### config.mk
export PLATFORM = ihp-sg13g2
export DESIGN_NAME = tank_game_top
export DESIGN_NICKNAME = d
export VERILOG_FILES = /design/src/rtl/tank_pkg.sv /design/src/rtl/vga_timing.sv /design/src/rtl/tank_game_top.sv
export SDC_FILE = /design/constraint.sdc
export NUM_CORES = 1
export LEC_CHECK = 0
export BUFFER_PORTS_ARGS = -buffer_cell sg13g2_buf_4
export CORE_MARGIN = 18
export CORE_UTILIZATION = 30
export CTS_BUF_LIST = sg13g2_buf_8
export CTS_CLUSTER_SIZE = 6
export DETAILED_ROUTE_END_ITERATION = 6
export PLACE_DENSITY = 0.51
export SYNTH_ARGS = -nofsm -noshare
export SYNTH_HDL_FRONTEND = slang
export SYNTH_SLANG_ARGS = --single-unit
### constraint.sdc
create_clock -name clk -period 1.7 [get_ports clk]
set_input_delay 0.17 -clock clk [delete_from_list [all_inputs] [get_ports clk]]
set_output_delay 0.17 -clock clk [all_outputs]
set_load 0.02 [all_outputs]
### src/rtl/tank_pkg.sv
// Shared constants for the tank demo: 640x480@60 VGA timing, palette and tank heading type.
package tank_pkg;
  localparam int H_VIS  = 640;
  localparam int H_FP   = 16;
  localparam int H_SYNC = 96;
  localparam int H_BP   = 48;
  localparam int H_TOT  = H_VIS + H_FP + H_SYNC + H_BP;

  localparam int V_VIS  = 480;
  localparam int V_FP   = 10;
  localparam int V_SYNC = 2;
  localparam int V_BP   = 33;
  localparam int V_TOT  = V_VIS + V_FP + V_SYNC + V_BP;

  localparam logic [11:0] COL_OFF    = 12'h000;
  localparam logic [11:0] COL_BARREL = 12'hFFF;
  localparam logic [11:0] COL_BODY   = 12'h8A2;
  localparam logic [11:0] COL_WALL   = 12'h888;
  localparam logic [11:0] COL_BG     = 12'h040;

  typedef enum logic [1:0] {UP = 2'd0, DOWN = 2'd1, LEFT = 2'd2, RIGHT = 2'd3} dir_t;
endpackage

### src/rtl/vga_timing.sv
// Pixel-rate divider plus horizontal/vertical raster counters with combinational syncs.
module vga_timing
  import tank_pkg::*;
#(
  parameter int CLK_DIV = 4,
  parameter int HVIS    = H_VIS,
  parameter int HFP     = H_FP,
  parameter int HSW     = H_SYNC,
  parameter int HBP     = H_BP,
  parameter int VVIS    = V_VIS,
  parameter int VFP     = V_FP,
  parameter int VSW     = V_SYNC,
  parameter int VBP     = V_BP
) (
  input  logic       clk,
  input  logic       rst,
  output logic       tick,
  output logic [9:0] hcount,
  output logic [9:0] vcount,
  output logic       hsync_raw,
  output logic       vsync_raw,
  output logic       visible
);
  localparam int DW = (CLK_DIV > 1) ? $clog2(CLK_DIV) : 1;
  localparam logic [DW-1:0] DIV_LAST = DW'(CLK_DIV - 1);
  localparam logic [9:0] H_LAST = 10'(HVIS + HFP + HSW + HBP - 1);
  localparam logic [9:0] V_LAST = 10'(VVIS + VFP + VSW + VBP - 1);
  localparam logic [9:0] H_SS   = 10'(HVIS + HFP);
  localparam logic [9:0] H_SE   = 10'(HVIS + HFP + HSW);
  localparam logic [9:0] V_SS   = 10'(VVIS + VFP);
  localparam logic [9:0] V_SE   = 10'(VVIS + VFP + VSW);
  localparam logic [9:0] HV     = 10'(HVIS);
  localparam logic [9:0] VV     = 10'(VVIS);

  logic [DW-1:0] div_cnt;

  assign tick = (div_cnt == DIV_LAST);

  always_ff @(posedge clk or posedge rst) begin
    if (rst) begin
      div_cnt <= '0;
    end else if (tick) begin
      div_cnt <= '0;
    end else begin
      div_cnt <= div_cnt + 1'b1;
    end
  end

  // vcount steps only when the line wraps, so both counters move on the same tick
  always_ff @(posedge clk or posedge rst) begin
    if (rst) begin
      hcount <= '0;
      vcount <= '0;
    end else if (tick) begin
      if (hcount == H_LAST) begin
        hcount <= '0;
        vcount <= (vcount == V_LAST) ? 10'd0 : vcount + 10'd1;
      end else begin
        hcount <= hcount + 10'd1;
      end
    end
  end

  assign hsync_raw = !(hcount >= H_SS && hcount < H_SE);
  assign vsync_raw = !(vcount >= V_SS && vcount < V_SE);
  assign visible   = (hcount < HV) && (vcount < VV);
endmodule

### src/rtl/tank_game_top.sv
// Battle-tank demo top: button synchronisers, once-per-frame tank motion and the pixel colour mux.
module tank_game_top
  import tank_pkg::*;
#(
  parameter int CLK_DIV   = 4,
  parameter int TANK_SIZE = 32,
  parameter int WALL_W    = 8,
  parameter int SPEED     = 1,
  parameter int HVIS      = H_VIS,
  parameter int HFP       = H_FP,
  parameter int HSW       = H_SYNC,
  parameter int HBP       = H_BP,
  parameter int VVIS      = V_VIS,
  parameter int VFP       = V_FP,
  parameter int VSW       = V_SYNC,
  parameter int VBP       = V_BP
) (
  input  logic       clk,
  input  logic       rst,
  input  logic       up,
  input  logic       down,
  input  logic       left,
  input  logic       right,
  output logic [3:0] pix_r,
  output logic [3:0] pix_g,
  output logic [3:0] pix_b,
  output logic       hsync,
  output logic       vsync
);
  localparam logic [9:0] X_MIN   = 10'(WALL_W);
  localparam logic [9:0] X_MAX   = 10'(HVIS - WALL_W - TANK_SIZE);
  localparam logic [9:0] Y_MIN   = 10'(WALL_W);
  localparam logic [9:0] Y_MAX   = 10'(VVIS - WALL_W - TANK_SIZE);
  localparam logic [9:0] X_START = 10'((HVIS - TANK_SIZE) / 2);
  localparam logic [9:0] Y_START = 10'((VVIS - TANK_SIZE) / 2);
  localparam logic [9:0] SPD     = 10'(SPEED);
  localparam logic [9:0] TS      = 10'(TANK_SIZE);
  localparam logic [9:0] HALF    = 10'(TANK_SIZE / 2);
  localparam logic [9:0] BHALF   = 10'(TANK_SIZE / 8);
  localparam logic [9:0] WW      = 10'(WALL_W);
  localparam logic [9:0] HV      = 10'(HVIS);
  localparam logic [9:0] VV      = 10'(VVIS);

  logic       tick, hsync_raw, vsync_raw, visible;
  logic [9:0] hcount, vcount;

  vga_timing #(
    .CLK_DIV(CLK_DIV), .HVIS(HVIS), .HFP(HFP), .HSW(HSW), .HBP(HBP),
    .VVIS(VVIS), .VFP(VFP), .VSW(VSW), .VBP(VBP)
  ) u_timing (
    .clk(clk), .rst(rst), .tick(tick), .hcount(hcount), .vcount(vcount),
    .hsync_raw(hsync_raw), .vsync_raw(vsync_raw), .visible(visible)
  );

  // {up, down, left, right}; bit order doubles as the movement priority
  logic [3:0] btn_meta, btn_sync;

  always_ff @(posedge clk or posedge rst) begin
    if (rst) begin
      btn_meta <= '0;
      btn_sync <= '0;
    end else begin
      btn_meta <= {up, down, left, right};
      btn_sync <= btn_meta;
    end
  end

  logic [9:0] tank_x, tank_y;
  dir_t       dir;
  logic       frame_update;

  assign frame_update = tick && (hcount == 10'd0) && (vcount == VV);

  // Bounds are compared before subtracting so the unsigned position never wraps
  always_ff @(posedge clk or posedge rst) begin
    if (rst) begin
      tank_x <= X_START;
      tank_y <= Y_START;
      dir    <= UP;
    end else if (frame_update) begin
      if (btn_sync[3]) begin
        dir    <= UP;
        tank_y <= (tank_y < Y_MIN + SPD) ? Y_MIN : tank_y - SPD;
      end else if (btn_sync[2]) begin
        dir    <= DOWN;
        tank_y <= (tank_y + SPD > Y_MAX) ? Y_MAX : tank_y + SPD;
      end else if (btn_sync[1]) begin
        dir    <= LEFT;
        tank_x <= (tank_x < X_MIN + SPD) ? X_MIN : tank_x - SPD;
      end else if (btn_sync[0]) begin
        dir    <= RIGHT;
        tank_x <= (tank_x + SPD > X_MAX) ? X_MAX : tank_x + SPD;
      end
    end
  end

  logic [9:0]  cx, cy;
  logic        in_body, in_vstrip, in_hstrip, in_barrel, in_wall;
  logic [11:0] colour;

  assign cx = tank_x + HALF;
  assign cy = tank_y + HALF;

  always_comb begin
    in_body   = (hcount >= tank_x) && (hcount < tank_x + TS) &&
                (vcount >= tank_y) && (vcount < tank_y + TS);
    in_vstrip = (hcount >= cx - BHALF) && (hcount < cx + BHALF);
    in_hstrip = (vcount >= cy - BHALF) && (vcount < cy + BHALF);
    in_barrel = 1'b0;
    case (dir)
      UP:      in_barrel = in_vstrip && (vcount >= tank_y) && (vcount < cy);
      DOWN:    in_barrel = in_vstrip && (vcount >= cy) && (vcount < tank_y + TS);
      LEFT:    in_barrel = in_hstrip && (hcount >= tank_x) && (hcount < cx);
      default: in_barrel = in_hstrip && (hcount >= cx) && (hcount < tank_x + TS);
    endcase
    in_wall = (hcount < WW) || (hcount >= HV - WW) || (vcount < WW) || (vcount >= VV - WW);
    colour  = COL_BG;
    if (!visible)       colour = COL_OFF;
    else if (in_barrel) colour = COL_BARREL;
    else if (in_body)   colour = COL_BODY;
    else if (in_wall)   colour = COL_WALL;
  end

  always_ff @(posedge clk or posedge rst) begin
    if (rst) begin
      {pix_r, pix_g, pix_b} <= COL_OFF;
      hsync <= 1'b1;
      vsync <= 1'b1;
    end else begin
      {pix_r, pix_g, pix_b} <= colour;
      hsync <= hsync_raw;
      vsync <= vsync_raw;
    end
  end
endmodule

== Word level (Yosys, flattened, before mapping) ==
Cells that the tools add are included.
Storage, ports and cells
  flip-flop bits (word level): 66
  latch bits: 0
  bits in writable memories: 0
  memory bits (read-only): 0
  logic and storage cells: 114
  memories kept: 0
Operators by class
  add/sub/neg operators: 15
  $mul: 0
  div/mod/pow operators: 0
  magnitude comparators: 26
  eq/ne operators: 6
  shift operators: 0
  muxes and demuxes: 20
  bitwise gates (word level): 2
  reduce and logical (&&, ||, !) cells: 32
Operators by type and width (count)
  $mux W10: 10
  $ge A10 B10 Y1: 6
  $lt A10 B10 Y1: 6
  $mux W12: 4
  $add A10 B1 Y10 const B: 4
  $lt A10 B4 Y1 const B: 4
  $add A10 B3 Y10 const B: 2
  $add A10 B5 Y10 const B: 2
  $add A10 B6 Y10 const B: 2
  $eq A10 B10 Y1 const B: 2
  $ge A10 B10 Y1 const B: 2
  $ge A10 B9 Y1 const B: 2
  $lt A10 B10 Y1 const B: 2
  $lt A10 B9 Y1 const B: 2
  $sub A10 B1 Y10 const B: 2
  $sub A10 B3 Y10 const B: 2
  $logic_and A1 B1 Y1: 18
  $eq A10 B9 Y1 const B: 1
  $gt A10 B10 Y1 const B: 1
  $gt A10 B9 Y1 const B: 1
  $logic_not A10 Y1: 1
  $mux W2: 5
  $reduce_and A2 Y1: 3
  $eq A2 B2 Y1 const B: 2
  other kinds (10): 15

== Logic depth before layout (Yosys ltp) ==
Gate-level depths: netlist of run 1.
  depth in word-level cells: 9
  gate-level depth with buffers: 14

== Modules after synthesis ==
Synthesis of run 1 repeated with hierarchy kept, for this count alone.
Second synthesis, totals
  cells, all modules: 871
  area, all modules: 10747.3 µm²
By module, submodules not included
  tank_game_top: instances 1, cells an instance 761, area each 8766.0 µm², seq. area each 1812.6 µm²
  vga_timing: instances 1, cells an instance 110, area each 1981.3 µm², seq. area each 1077.8 µm²

== Least setup slack after synthesis of run 1 ==
No wires, ideal clock.
  path type: flip-flop to flip-flop
  from: reg tank_x[1]
  to: reg pix_g[2]
  setup time: 0.127 ns
  data arrival time: 1.632 ns
  required time: 1.573 ns
  slack: -0.060 ns
  cell stages (with the launch flop): 13
  clock period less this slack: 1.760 ns
  path through: dfrbpq_1 > buf_8 > nor2b_2 > a221oi_1 > nand3b_1 > buf_4 > a21o_1 > a221oi_1 > a21oi_1 > a221oi_1 > nor4_1 > o21ai_1 > nand3_1
Between the ends
  longest elaborated chain between the ends: 9
  elaborated cells between the ends (all ways): 26
  classes of those cells: add/sub: 4; order compare: 6; mux: 4; reduce/logical: 12
Ends and longest elaborated chain
  start: declaration: RTL line tank_game_top.sv:68  | logic [9:0] tank_x, tank_y;
  start signal: assignment: RTL line tank_game_top.sv:89  | tank_x <= (tank_x < X_MIN + SPD) ? X_MIN : tank_x - SPD;
  start signal: assignment: RTL line tank_game_top.sv:92  | tank_x <= (tank_x + SPD > X_MAX) ? X_MAX : tank_x + SPD;
  $add A10 B5 Y10: RTL line tank_game_top.sv:101  | assign cx = tank_x + HALF;
  $sub A10 B3 Y10 or $add A10 B3 Y10 (tied branches): RTL line tank_game_top.sv:107  | in_vstrip = (hcount >= cx - BHALF) && (hcount < cx + BHALF);
  $ge A10 B10 Y1 or $lt A10 B10 Y1 (tied branches): RTL line tank_game_top.sv:107
  $logic_and A1 B1 Y1: RTL line tank_game_top.sv:107
  $logic_and A1 B1 Y1, on equally long branches (2 in a row): RTL line tank_game_top.sv:112, tank_game_top.sv:111
  $pmux W1 S3: RTL line tank_game_top.sv:110  | case (dir)
  $mux W12 *: RTL line tank_game_top.sv:119  | else if (in_barrel) colour = COL_BARREL;
  $mux W12 *: RTL line tank_game_top.sv:118  | if (!visible) colour = COL_OFF;
  via colour[6]: RTL line tank_game_top.sv:99  | logic [11:0] colour;
  end signal: assignment: RTL line tank_game_top.sv:130  | {pix_r, pix_g, pix_b} <= colour;
  end: declaration: RTL line tank_game_top.sv:25  | output logic [3:0] pix_g,
Mark *: on every way through the listed nets, which the timed path passes. The rest lies on a longest branch.
A chain may end at the register's enable or synchronous reset.

== Worst setup path in the final report of run 1 ==
  from: reg tank_x[1]
  to: reg pix_b[1]
Between the ends
  longest elaborated chain between the ends: 9
  elaborated cells between the ends (all ways): 26
  classes of those cells: add/sub: 4; order compare: 6; mux: 4; reduce/logical: 12
Ends and longest elaborated chain
  $add A10 B5 Y10: RTL line tank_game_top.sv:101
  $sub A10 B3 Y10 or $add A10 B3 Y10 (tied branches): RTL line tank_game_top.sv:107
  $ge A10 B10 Y1 or $lt A10 B10 Y1 (tied branches): RTL line tank_game_top.sv:107
  $logic_and A1 B1 Y1: RTL line tank_game_top.sv:107
  $logic_and A1 B1 Y1, on equally long branches (2 in a row): RTL line tank_game_top.sv:112, tank_game_top.sv:111
  $pmux W1 S3: RTL line tank_game_top.sv:110
  $mux W12 *: RTL line tank_game_top.sv:119
  $mux W12 *: RTL line tank_game_top.sv:118
  via colour[1]: RTL line tank_game_top.sv:99
  end signal: assignment: RTL line tank_game_top.sv:130
  end: declaration: RTL line tank_game_top.sv:26  | output logic [3:0] pix_b,
Marked as above.

==> metrics.md, run 1 <==
| Metric | Value |
|---|---|
| RSZ-0062 raised after global routing | `true` |
| Routed WL | `27.5 mm` |
| Tightest hold margin | `32.7 ps` |
| Post-synthesis cell type count | `38` |
| CTS clk-pin slew, worst paths | `30 ps` |
| Final Non-Filler Cells | `1,150` |
| Drc violations | `0` |
| Reg2Reg Capture Point | `pix_b[1]$_DFF_PP0_` |
| Period utilization | `106%` |
| WL/cell | `23.9 microns` |
| Post-Syn Area | `between 0.01 and 0.015 sq mm` |
| Iteration-0 DRC Markers | `343` |
| Die W | `229 microns` |
| Mean Syn Cell Area | `12.1 sq um` |
| R2R Path Start | `tank_x[1]$_DFFE_PP0P_` |
| R2R setup slack | `-110 ps` |
| Tmin final | `1810 ps` |
| Crit path from | `tank_x[1]$_DFFE_PP0P_` |
| CP arrival | `between 1500 and 2000 ps` |
| Final Wtd Congestion | `0.464` |
| Via count | `7,188` |
| CP Cell Sequence | `nand2b_2, a221oi_1, buf_2, o21ai_1, a221oi_1, a221oi_1, buf_2, o21ai_1, a221oi_1, buf_2, nor4_2, buf_1, nand2_1, nand3_1` |
| First-pass GRT wire length | `44.1 mm` |
| Clock buffer depth | `2` |
| Clk Latency, worst-skew pair | `230 ps` |
| Die Y | `229 microns` |
| Area Overhead vs Synth | `21.3%` |
| # rows | `50` |
| TAP cells | `0` |
| Hold Path Class | `in2reg` |
| Seq/Total Area, Yosys | `25.9%` |
| Setup TNS | `-411 ps` |
| Sinks on Clock Net | `between 50 and 60` |
| Final Net Count | `1,153` |
| Synth Instances | `923` |
| Vias in the first global route | `7,248` |
| Initial antenna violation count | `0` |
| ANT cells | `0` |
| Worst slew margin | `87.7%` |
| Prevailing post-synth register cell | `dfrbpq_1` |
| Worst setup SP type | `flip-flop` |
| Hold Fails Final Rpt | `0` |
| Most numerous cell in the Yosys netlist | `o21ai_1` |
| Setup crit end kind | `flip-flop` |
| Root Buffer | `buf_8` |
| Global-route usage over all layers | `7.13%` |
| I/O Pins | `20` |
| MaxCap Viol Count | `0` |
| Buf/Inv on CP | `4` |
| Pre-Repair DR Iteration Count | `5` |
| Power density cells | `approximately 230 mW/mm^2` |
| Setup WS post-layout | `-107 ps` |
| Layout Utilization | `between 30% and 40%` |
| CORE AREA | `0.0364 sq mm` |
| H-tree levels | `4` |
| CTS Buf Count | `17` |
| Number of synthesized register bits | `59` |
| Post-DP HPWL | `approximately 22 mm` |
| Worst-margin pin slew | `between 300 and 400 ps` |
| Fill cells | `between 2,000 and 2,500` |
| ANT nets after route | `0` |
| CP Max Fanout | `4` |
| Final setup vio count | `5` |
| Largest net degree at the start of global routing | `17` |
| # port buffers | `19` |
| CP most frequent cell | `a221oi_1` |
| Post-synth top area share | `25.9%` |
| Synth area leader | `dfrbpq_1` |
| R2r worst-path depth | `14` |
| Critical path class | `reg2reg` |
| Violated checks | `fanout limit, setup timing` |
| Max-fanout violation count | `1` |
| Syn Nets | `929` |
| Cell count after placement | `1,108` |
| Max-slew violation count | `0` |
| Final clock skew | `roughly 6 ps` |
| Levels on crit path | `14` |
| Initial core utilization | `30.7%` |
| Leakage | `1480 nW` |
| Share of layout cells above drive strength 1 | `13.7%` |
| Status | `finished with violations` |
| Peak VDD IR | `11,500 uV` |
| CTS tree | `built` |
| Critical path's top delay family | `compound AO/OA/AOI/OAI gates` |
| Die footprint | `0.0524 sq mm` |
| Number of vias per cell | `roughly 6.3` |
| WP data required | `1800 ps` |
| Largest cells by area after synthesis | `dfrbpq_1, o21ai_1, a21oi_1` |
| Slowest cell on crit path | `dfrbpq_1` |
| GRT overflow | `0` |
| Worst setup path endpoint | `pix_b[1]$_DFF_PP0_` |
| Top cells by instance count after synthesis | `o21ai_1, nor2_1, buf_1, a21oi_1, nand2_1` |
| Worst stage delay on the critical path | `180 ps` |
| FMAX | `553 MHz` |
| Ys Warns | `1` |
## worst min path at each step
stage	slack, ps	to	cells after the start	startpoint
after floorplan	180	btn_sync[0]$_DFF_PP0_	0	btn_meta[0]$_DFF_PP0_
after global routing	1	btn_meta[2]$_DFF_PP0_	1	down
after detailed placement	180	btn_sync[1]$_DFF_PP0_	0	btn_meta[1]$_DFF_PP0_
final	30	btn_meta[2]$_DFF_PP0_	1	down
after global placement	180	btn_sync[1]$_DFF_PP0_	0	btn_meta[1]$_DFF_PP0_
after CTS	10	btn_meta[3]$_DFF_PP0_	1	up
## sequential cells by signal (all words and copies together) (netlist names)
name,count
vsync,1
pix_b,3
u_timing.vcount,10
btn_sync,4
btn_meta,4
pix_g,2
tank_x,10
u_timing.hcount,10
dir,2
u_timing.div_cnt,2
tank_y,10
hsync,1
## stage by stage
| stage | power, mW | instance area [sq um] | worst slack, ps |
|---|---|---|---|
| 2_1_floorplan | 1.92 | 11200 | -25.2 |
| 3_3_place_gp | 1.95 | 12600 | -98.6 |
| 3_5_place_dp | 1.95 | 12600 | -129 |
| 4_1_cts | 3.13 | 13200 | -98.9 |
| 5_1_grt | 3.21 | 13500 | -269 |
| 6_report | 3.12 | 13500 | -107 |
## layer usage
layer	global-route usage, %	wire length (microns)
Metal2	16.4	13400
Metal3	12.5	13300
Metal4	0	751
Metal5	0	0
## where the power goes
group,switching [mW],total [mW],internal [mW]
combinational,0.0449,0.0761,0.0310
sequential,0.00334,1.87,1.87
clock,0.435,1.17,0.734
total,0.483,3.12,2.63
## kinds of logic (layout without fill, tap and decap cells)
family                    Yosys count  after routing  share of synthesized area, %
AOI/OAI and AO/OA                 279            279                          25.8
xor gates and xnor gates           34             34                          4.42
buffers and inverters             157            384                          12.0
DFF                                59             59                          25.9
muxes                               5              5                         0.813
and+or+nand+nor                   389            389                          31.1
## what timing repair did
item                       CTS  global route
setup endpoints to repair   10            31
resized for setup           13            47
hold buffers                 0             1
gates cloned                 0             0
setup buffers                9            15
pin swaps                   10            23
hold endpoints to repair     0             1
## layout make-up
type                            count  area (sq um)  share of cell area (%)
Multi-Input combinational cell    707          7080                    52.3
Sequential cell                    59          2900                    21.4
Timing Repair Buffer              314          2830                    20.9
Clock buffer                       17           401                    2.96
Inverter                           48           292                    2.16
Clock inverter                      5          27.2                   0.201
## placed cells by master (no fill, tap or decap), types with 6 or more instances in the layout
master / instances
nand3_1: 38
nor2b_1: 14
nand4_1: 16
a21oi_1: 69
and3_1: 6
nand3b_1: 8
a21oi_2: 6
or2_1: 16
xnor2_1: 31
a21o_1: 31
nor3_1: 39
a221oi_1: 32
nand2b_1: 28
buf_4: 23
nor4_1: 9
inv_1: 46
and2_1: 16
nand2_1: 71
dfrbpq_1: 54
buf_8: 35
o21ai_1: 110
a22oi_1: 31
buf_1: 225
nor2_1: 81
buf_2: 47
Note: power is estimated with default switching activity, not from simulation.
==> run 2, diff against run 1 <==
Settings changed: ABC_AREA set to 0, SYNTH_HIERARCHICAL set to 1.
==> run 2 against run 1 <==
Against the previous run: area after synthesis is 3.6% lower; highest routed layer is now Metal5; sequential share of layout area is 0.68 points higher; combinational power is 0.9% higher; the run ends with fanout limit unresolved.
==> metrics.md, run 2 <==
| Metric | Value |
|---|---|
| Status | `finished with violations` |
| Violated checks | `fanout limit` |
| Hold Path Sink | `btn_sync[0]$_DFF_PP0_` |
| Buf/Inv on CP | `2` |
| Synth area leader | `dfrbpq_1` |
| Syn Nets | `877` |
| Slowest cell on crit path | `dfrbpq_2` |
| Cell count after placement | `1,040` |
| I/O Pins | `20` |
| Initial core utilization | `30.8%` |
| R2r worst-path depth | `11` |
| Vias in the first global route | `6,752` |
| # rows | `49` |
| MaxCap Viol Count | `0` |
| Setup crit end kind | `flip-flop` |
| Area Overhead vs Synth | `22.7%` |
| Most numerous cell in the Yosys netlist | `o21ai_1` |
| CP Max Fanout | `7` |
| Iteration-0 DRC Markers | `between 400 and 500` |
| Critical path class | `reg2reg` |
| Leakage | `1410 nW` |
| Period utilization | `99.7%` |
| Mean Syn Cell Area | `around 12 sq um` |
| H-tree levels | `4` |
| Max-fanout violation count | `1` |
| Peak VDD IR | `roughly 6100 uV` |
| Die footprint | `roughly 0.051 sq mm` |
| Ys Warns | `4` |
| Top cells by instance count after synthesis | `o21ai_1, a21oi_1, nand2_1, nor2_1, dfrbpq_1` |
| Clk Latency, worst-skew pair | `240 ps` |
| Post-DP HPWL | `roughly 21 mm` |
| Prevailing post-synth register cell | `dfrbpq_1` |
| ANT cells | `0` |
| Tmin final | `1700 ps` |
| Pre-Repair DR Iteration Count | `5` |
| Worst-margin pin slew | `367 ps` |
| Final setup vio count | `0` |
| Min-delay src | `btn_meta[0]$_DFF_PP0_` |
| CP Cell Sequence | `buf_8, buf_8, nor2b_2, or2_1, or4_1, nand4_1, nand4_1, or2_1, a221oi_1, and2_1, or4_1` |
| Power density cells | `approximately 240 mW/mm^2` |
| Routed WL | `26.9 mm` |
| CTS Buf Count | `17` |
| Fill cells | `2,349` |
| GRT overflow | `0` |
| Die W | `225 microns` |
| Worst setup SP type | `flip-flop` |
| Drc violations | `0` |
| Worst slack, placed | `-103 ps` |
| Number of vias per cell | `6.31` |
| Final Non-Filler Cells | `1,107` |
| Hold Path Class | `reg2reg` |
| # port buffers | `19` |
| Seq/Total Area, Yosys | `between 20% and 30%` |
| Clock buffer depth | `2` |
| Most common cell after layout, fill and taps aside | `buf_1` |
| Largest cells by area after synthesis | `dfrbpq_1, o21ai_1, a21oi_1` |
| Layout Utilization | `37.8%` |
| Die Y | `225 microns` |
| Worst stage delay on the critical path | `220 ps` |
| Final Wtd Congestion | `0.476` |
| Max-slew violation count | `0` |
| Post-synth top area share | `26.9%` |
| Setup WS post-layout | `4.96 ps` |
| First-pass GRT wire length | `41.4 mm` |
| R2R Path Start | `tank_x[5]$_DFFE_PP1P_` |
| R2R setup slack | `around 5.0 ps` |
| TAP cells | `0` |
| Critical path's top delay family | `simple AND/OR/NAND/NOR gates` |
| WHS Path Cells | `0` |
| WL/cell | `between 20 and 25 microns` |
| Via count | `approximately 7,000` |
| Final Net Count | `1,110` |
| Largest net degree at the start of global routing | `17` |
| Initial antenna violation count | `0` |
| Final clock skew | `14.2 ps` |
| RSZ-0062 raised after global routing | `true` |
| WP data required | `~1800 ps` |
| Root Buffer | `buf_8` |
| Number of synthesized register bits | `59` |
| CTS clk-pin slew, worst paths | `about 30 ps` |
| Sinks on Clock Net | `between 50 and 60` |
| ANT nets after route | `0` |
| Worst slew margin | `85.4%` |
| Commonest cells after routing, fill and taps aside | `buf_1, o21ai_1, a21oi_1, nand2_1, nor2_1` |
| Hold Fails Final Rpt | `0` |
| FMAX | `590 MHz` |
| CTS tree | `built` |
| Synth Instances | `871` |
| Post-synthesis cell type count | `38` |
| Global-route usage over all layers | `6.86%` |
| Area of the multi-input gates | `0.00694 sq mm` |
| Post-Syn Area | `0.0107 sq mm` |
| Share of layout cells above drive strength 1 | `14.0%` |
| Reg2Reg Capture Point | `pix_g[3]$_DFF_PP0_` |
| CORE AREA | `around 0.035 sq mm` |
| CP arrival | `1800 ps` |
| Register area | `0.00292 sq mm` |
run 2: cell count changes after synthesis, moves of 14 or more:
cell     delta
a21o_1     -14
buf_1      -37
buf_2      +15
nand3_1    -15
nor2_1     -18
nor2b_1    +15
run 2: power breakdown:
group / total (mW) / internal, mW / switching [mW]
clock: 1.21 / 0.735 / 0.469
combinational: 0.0768 / 0.0293 / 0.0474
sequential: 1.87 / 1.87 / 0.00346
run 2: how the worst max path moves through the flow:
stage | startpoint | to | slack, ps | cells past startpoint
detailed placement | tank_y[4]$_DFFE_PP0P_ | pix_g[3]$_DFF_PP0_ | -100 | 9
CTS | tank_x[2]$_DFFE_PP0P_ | pix_g[3]$_DFF_PP0_ | 0.3 | 11
floorplan | tank_y[7]$_DFFE_PP1P_ | pix_g[3]$_DFF_PP0_ | 90 | 11
finish | tank_x[5]$_DFFE_PP1P_ | pix_g[3]$_DFF_PP0_ | 5 | 11
global placement | tank_x[7]$_DFFE_PP0P_ | tank_x[3]$_DFFE_PP0P_ | -80 | 11
global route | u_timing/hcount[1]$_DFFE_PP0P_ | pix_g[3]$_DFF_PP0_ | -120 | 11
run 2: per-stage QoR:
step / cell area, sq um / TNS, ps / hold slack [ps] / power (mW)
4_1_cts: 12600 / 0 / 1.98 / 3.17
3_5_place_dp: 12000 / -561 / 186 / 1.95
2_1_floorplan: 10700 / 0 / 184 / 1.92
3_3_place_gp: 12000 / -359 / 184 / 1.95
6_report: 13200 / 0 / 192 / 3.15
5_1_grt: 13200 / -860 / 198 / 3.24
run 2: final cells by class:
cell class              instances  share of cell area, %
clock inverters                 5                  0.206
clock buffers                  17                   3.04
multi-input cells             680                   52.6
repair buffers                292                   19.8
flip-flops and latches         59                   22.1
inverters                      54                   2.27
run 2: cells by family (layout without fill, tap and decap cells):
family	Yosys count	after routing	share of synthesized area (%)
AND/OR/NAND/NOR	369	369	31.1
AO/OA/AOI/OAI	268	268	25.3
buffers and inverters	132	368	10.3
flip-flops	59	59	26.9
XOR/XNOR	34	34	4.59
multiplexers	9	9	1.71
run 2: repair_timing:
item                                    4_1_cts  5_1_grt
pin swaps                                    12       46
endpoints found under the hold margin         3        1
setup buffers                                 3       39
hold buffers                                  3        1
endpoints found under the setup margin       13       25
gates resized for setup                      16       54
run 2: worst register-to-register path, delay by kind of cell (launching register included):
family	cells	stage delay [ps]
AND/OR/NAND/NOR	8	980
flip-flops	1	220
buffers and inverters	2	160
AO/OA/AOI/OAI	1	210
run 2: layer usage:
metal   wire (microns)  track usage, %
Metal5               8               0
Metal4             988               0
Metal2           13100            15.7
Metal3           12800            12.1
==> run 3, diff against run 2 <==
==> constraint.sdc (replaced) <==
create_clock -name clk -period 1.7 [get_ports clk]
set_input_delay 0.51 -clock clk [delete_from_list [all_inputs] [get_ports clk]]
set_output_delay 0.51 -clock clk [all_outputs]
set_load 0.02 [all_outputs]
==> run 3 against run 2 <==
Against the previous run: critical path depth rose by 1; routed wire length increased by 2.4%; die area unchanged; power barely moved; clock power about the same; global-route usage increased by 0.18 points; sequential share of layout area shrank 0.057 points; flip-flop and latch count is the same; non-clock buffer count up 18; via count grew 0.23%; the run still ends with fanout limit unresolved.
==> metrics.md, run 3 (synthesis gave the netlist of run 2 again) <==
| Metric | Value |
|---|---|
| ANT cells | `0` |
| Via count | `approximately 7,000` |
| Hold Fails Final Rpt | `0` |
| Post-DP HPWL | `roughly 21 mm` |
| Leakage | `~1400 nW` |
| # port buffers | `19` |
| CTS Buf Count | `17` |
| Power density cells | `approximately 240 mW/mm^2` |
| CTS tree | `built` |
| Routed WL | `27.5 mm` |
| Max-slew violation count | `0` |
| Worst setup SP type | `flip-flop` |
| Critical path class | `reg2reg` |
| CP Cell Sequence | `buf_1, nand2_1, nand2_2, buf_1, or2_1, a21oi_1, nor4_1, nand2b_1, a21oi_1, nor3_2, buf_2, or4_1` |
| Clk Latency, worst-skew pair | `240 ps` |
| First-pass GRT wire length | `42.4 mm` |
| H-tree levels | `4` |
| Final clock skew | `10.0 ps` |
| Largest net degree at the start of global routing | `17` |
| Tmin final | `1690 ps` |
| Commonest cells after routing, fill and taps aside | `buf_1, o21ai_1, a21oi_1, nand2_1, nor2_1` |
| Number of vias per cell | `6.22` |
| Sinks on Clock Net | `59` |
| Vias in the first global route | `6,936` |
| Die W | `225 microns` |
| Most common cell after layout, fill and taps aside | `buf_1` |
| Worst slew margin | `85.0%` |
| Violated checks | `fanout limit` |
| Status | `finished with violations` |
| Period utilization | `99.1%` |
| Setup crit end kind | `flip-flop` |
| FMAX | `roughly 590 MHz` |
| Hold Path Class | `reg2reg` |
| Die footprint | `approximately 0.05 sq mm` |
| Final Wtd Congestion | `between 0.4 and 0.5` |
| Global-route usage over all layers | `7.03%` |
| Pre-Repair DR Iteration Count | `4` |
| Initial core utilization | `30.8%` |
| Worst stage delay on the critical path | `~190 ps` |
| Die Y | `225 microns` |
| Max-fanout violation count | `1` |
| Setup TNS | `0 ps` |
| WL/cell | `between 20 and 25 microns` |
| Iteration-0 DRC Markers | `348` |
| Setup WS post-layout | `14.8 ps` |
| Clock buffer depth | `2` |
| TAP cells | `0` |
| Hold-fix buffers, CTS | `0` |
| Final Net Count | `around 1,100` |
| # rows | `49` |
| Layout Utilization | `between 30 and 40%` |
| Worst slack, placed | `-36.3 ps` |
| Root Buffer | `buf_8` |
| ANT nets after route | `0` |
| Drc violations | `0` |
| CTS clk-pin slew, worst paths | `30 ps` |
| Share of layout cells above drive strength 1 | `13.8%` |
| RSZ-0062 raised after global routing | `true` |
| Final setup vio count | `0` |
| WP data required | `1820 ps` |
| Worst-margin pin slew | `376 ps` |
| Area Overhead vs Synth | `23.3%` |
| Initial antenna violation count | `0` |
| I/O Pins | `20` |
| GRT overflow | `0` |
| MaxCap Viol Count | `0` |
| CORE AREA | `0.0349 sq mm` |
| Slowest cell on crit path | `dfrbpq_1` |
| Peak VDD IR | `3920 uV` |
| CP Max Fanout | `7` |
| CP arrival | `1800 ps` |
## run 3: final cells by class
type	count	area [sq um]
Inverter	54	305
Clock inverter	5	27.2
Timing Repair Buffer	310	2680
Multi-Input combinational cell	680	6920
Clock buffer	17	401
Sequential cell	59	2920
Fill cell	2336	21700
## run 3: timing repair
action | 4_1_cts | 5_1_grt
setup buffers | 4 | 54
setup endpoints to repair | 8 | 25
gates resized for setup | 18 | 58
pin swaps | 12 | 33
## run 3: power breakdown
| part | switching [mW] | internal (mW) | total [mW] |
|---|---|---|---|
| combinational | 0.0469 | 0.0268 | 0.0738 |
| sequential | 0.00475 | 1.87 | 1.87 |
| clock | 0.471 | 0.735 | 1.21 |
| total | 0.523 | 2.63 | 3.15 |
## run 3: through the flow
step	hold slack [ps]	instance area (sq um)	std cells	power [mW]
finish	188	13300	1125	3.15
global route	194	13300	1125	3.26
CTS	192	12600	1076	3.17
detailed placement	184	12100	1050	1.95
global placement	185	12100	1050	1.95
floorplan	184	10700	871	1.92
## run 3: worst paths after layout
check,startpoint,to,slack (ps),depth (start not counted)
max,tank_x[3]$_DFFE_PP0P_,pix_g[3]$_DFF_PP0_,10,12
min,btn_meta[1]$_DFF_PP0_,btn_sync[1]$_DFF_PP0_,190,0
max reg2reg,tank_x[3]$_DFFE_PP0P_,pix_g[3]$_DFF_PP0_,10,12
min reg2reg,btn_meta[1]$_DFF_PP0_,btn_sync[1]$_DFF_PP0_,190,0
max in group asynchronous,rst,tank_y[1]$_DFFE_PP0P_,750,4
min in group asynchronous,rst,btn_meta[0]$_DFF_PP0_,610,2
## run 3: per-layer routing
layer	share of wire [%]	wire [microns]	vias up	global-route usage [%]
Metal2	49	13500	3231	15.9
Metal1	-	-	3607	-
Metal5	0.073	20	-	0.0204
Metal4	3.1	842	2	0.0431
Metal3	48	13100	158	12.5
## run 3: critical path, delay by kind of cell, from the launching register on
kind | cells | cell delay, ps
buffers and inverters | 3 | 380
AO/OA/AOI/OAI | 2 | 180
AND/OR/NAND/NOR | 7 | 830
flip-flops | 1 | 190
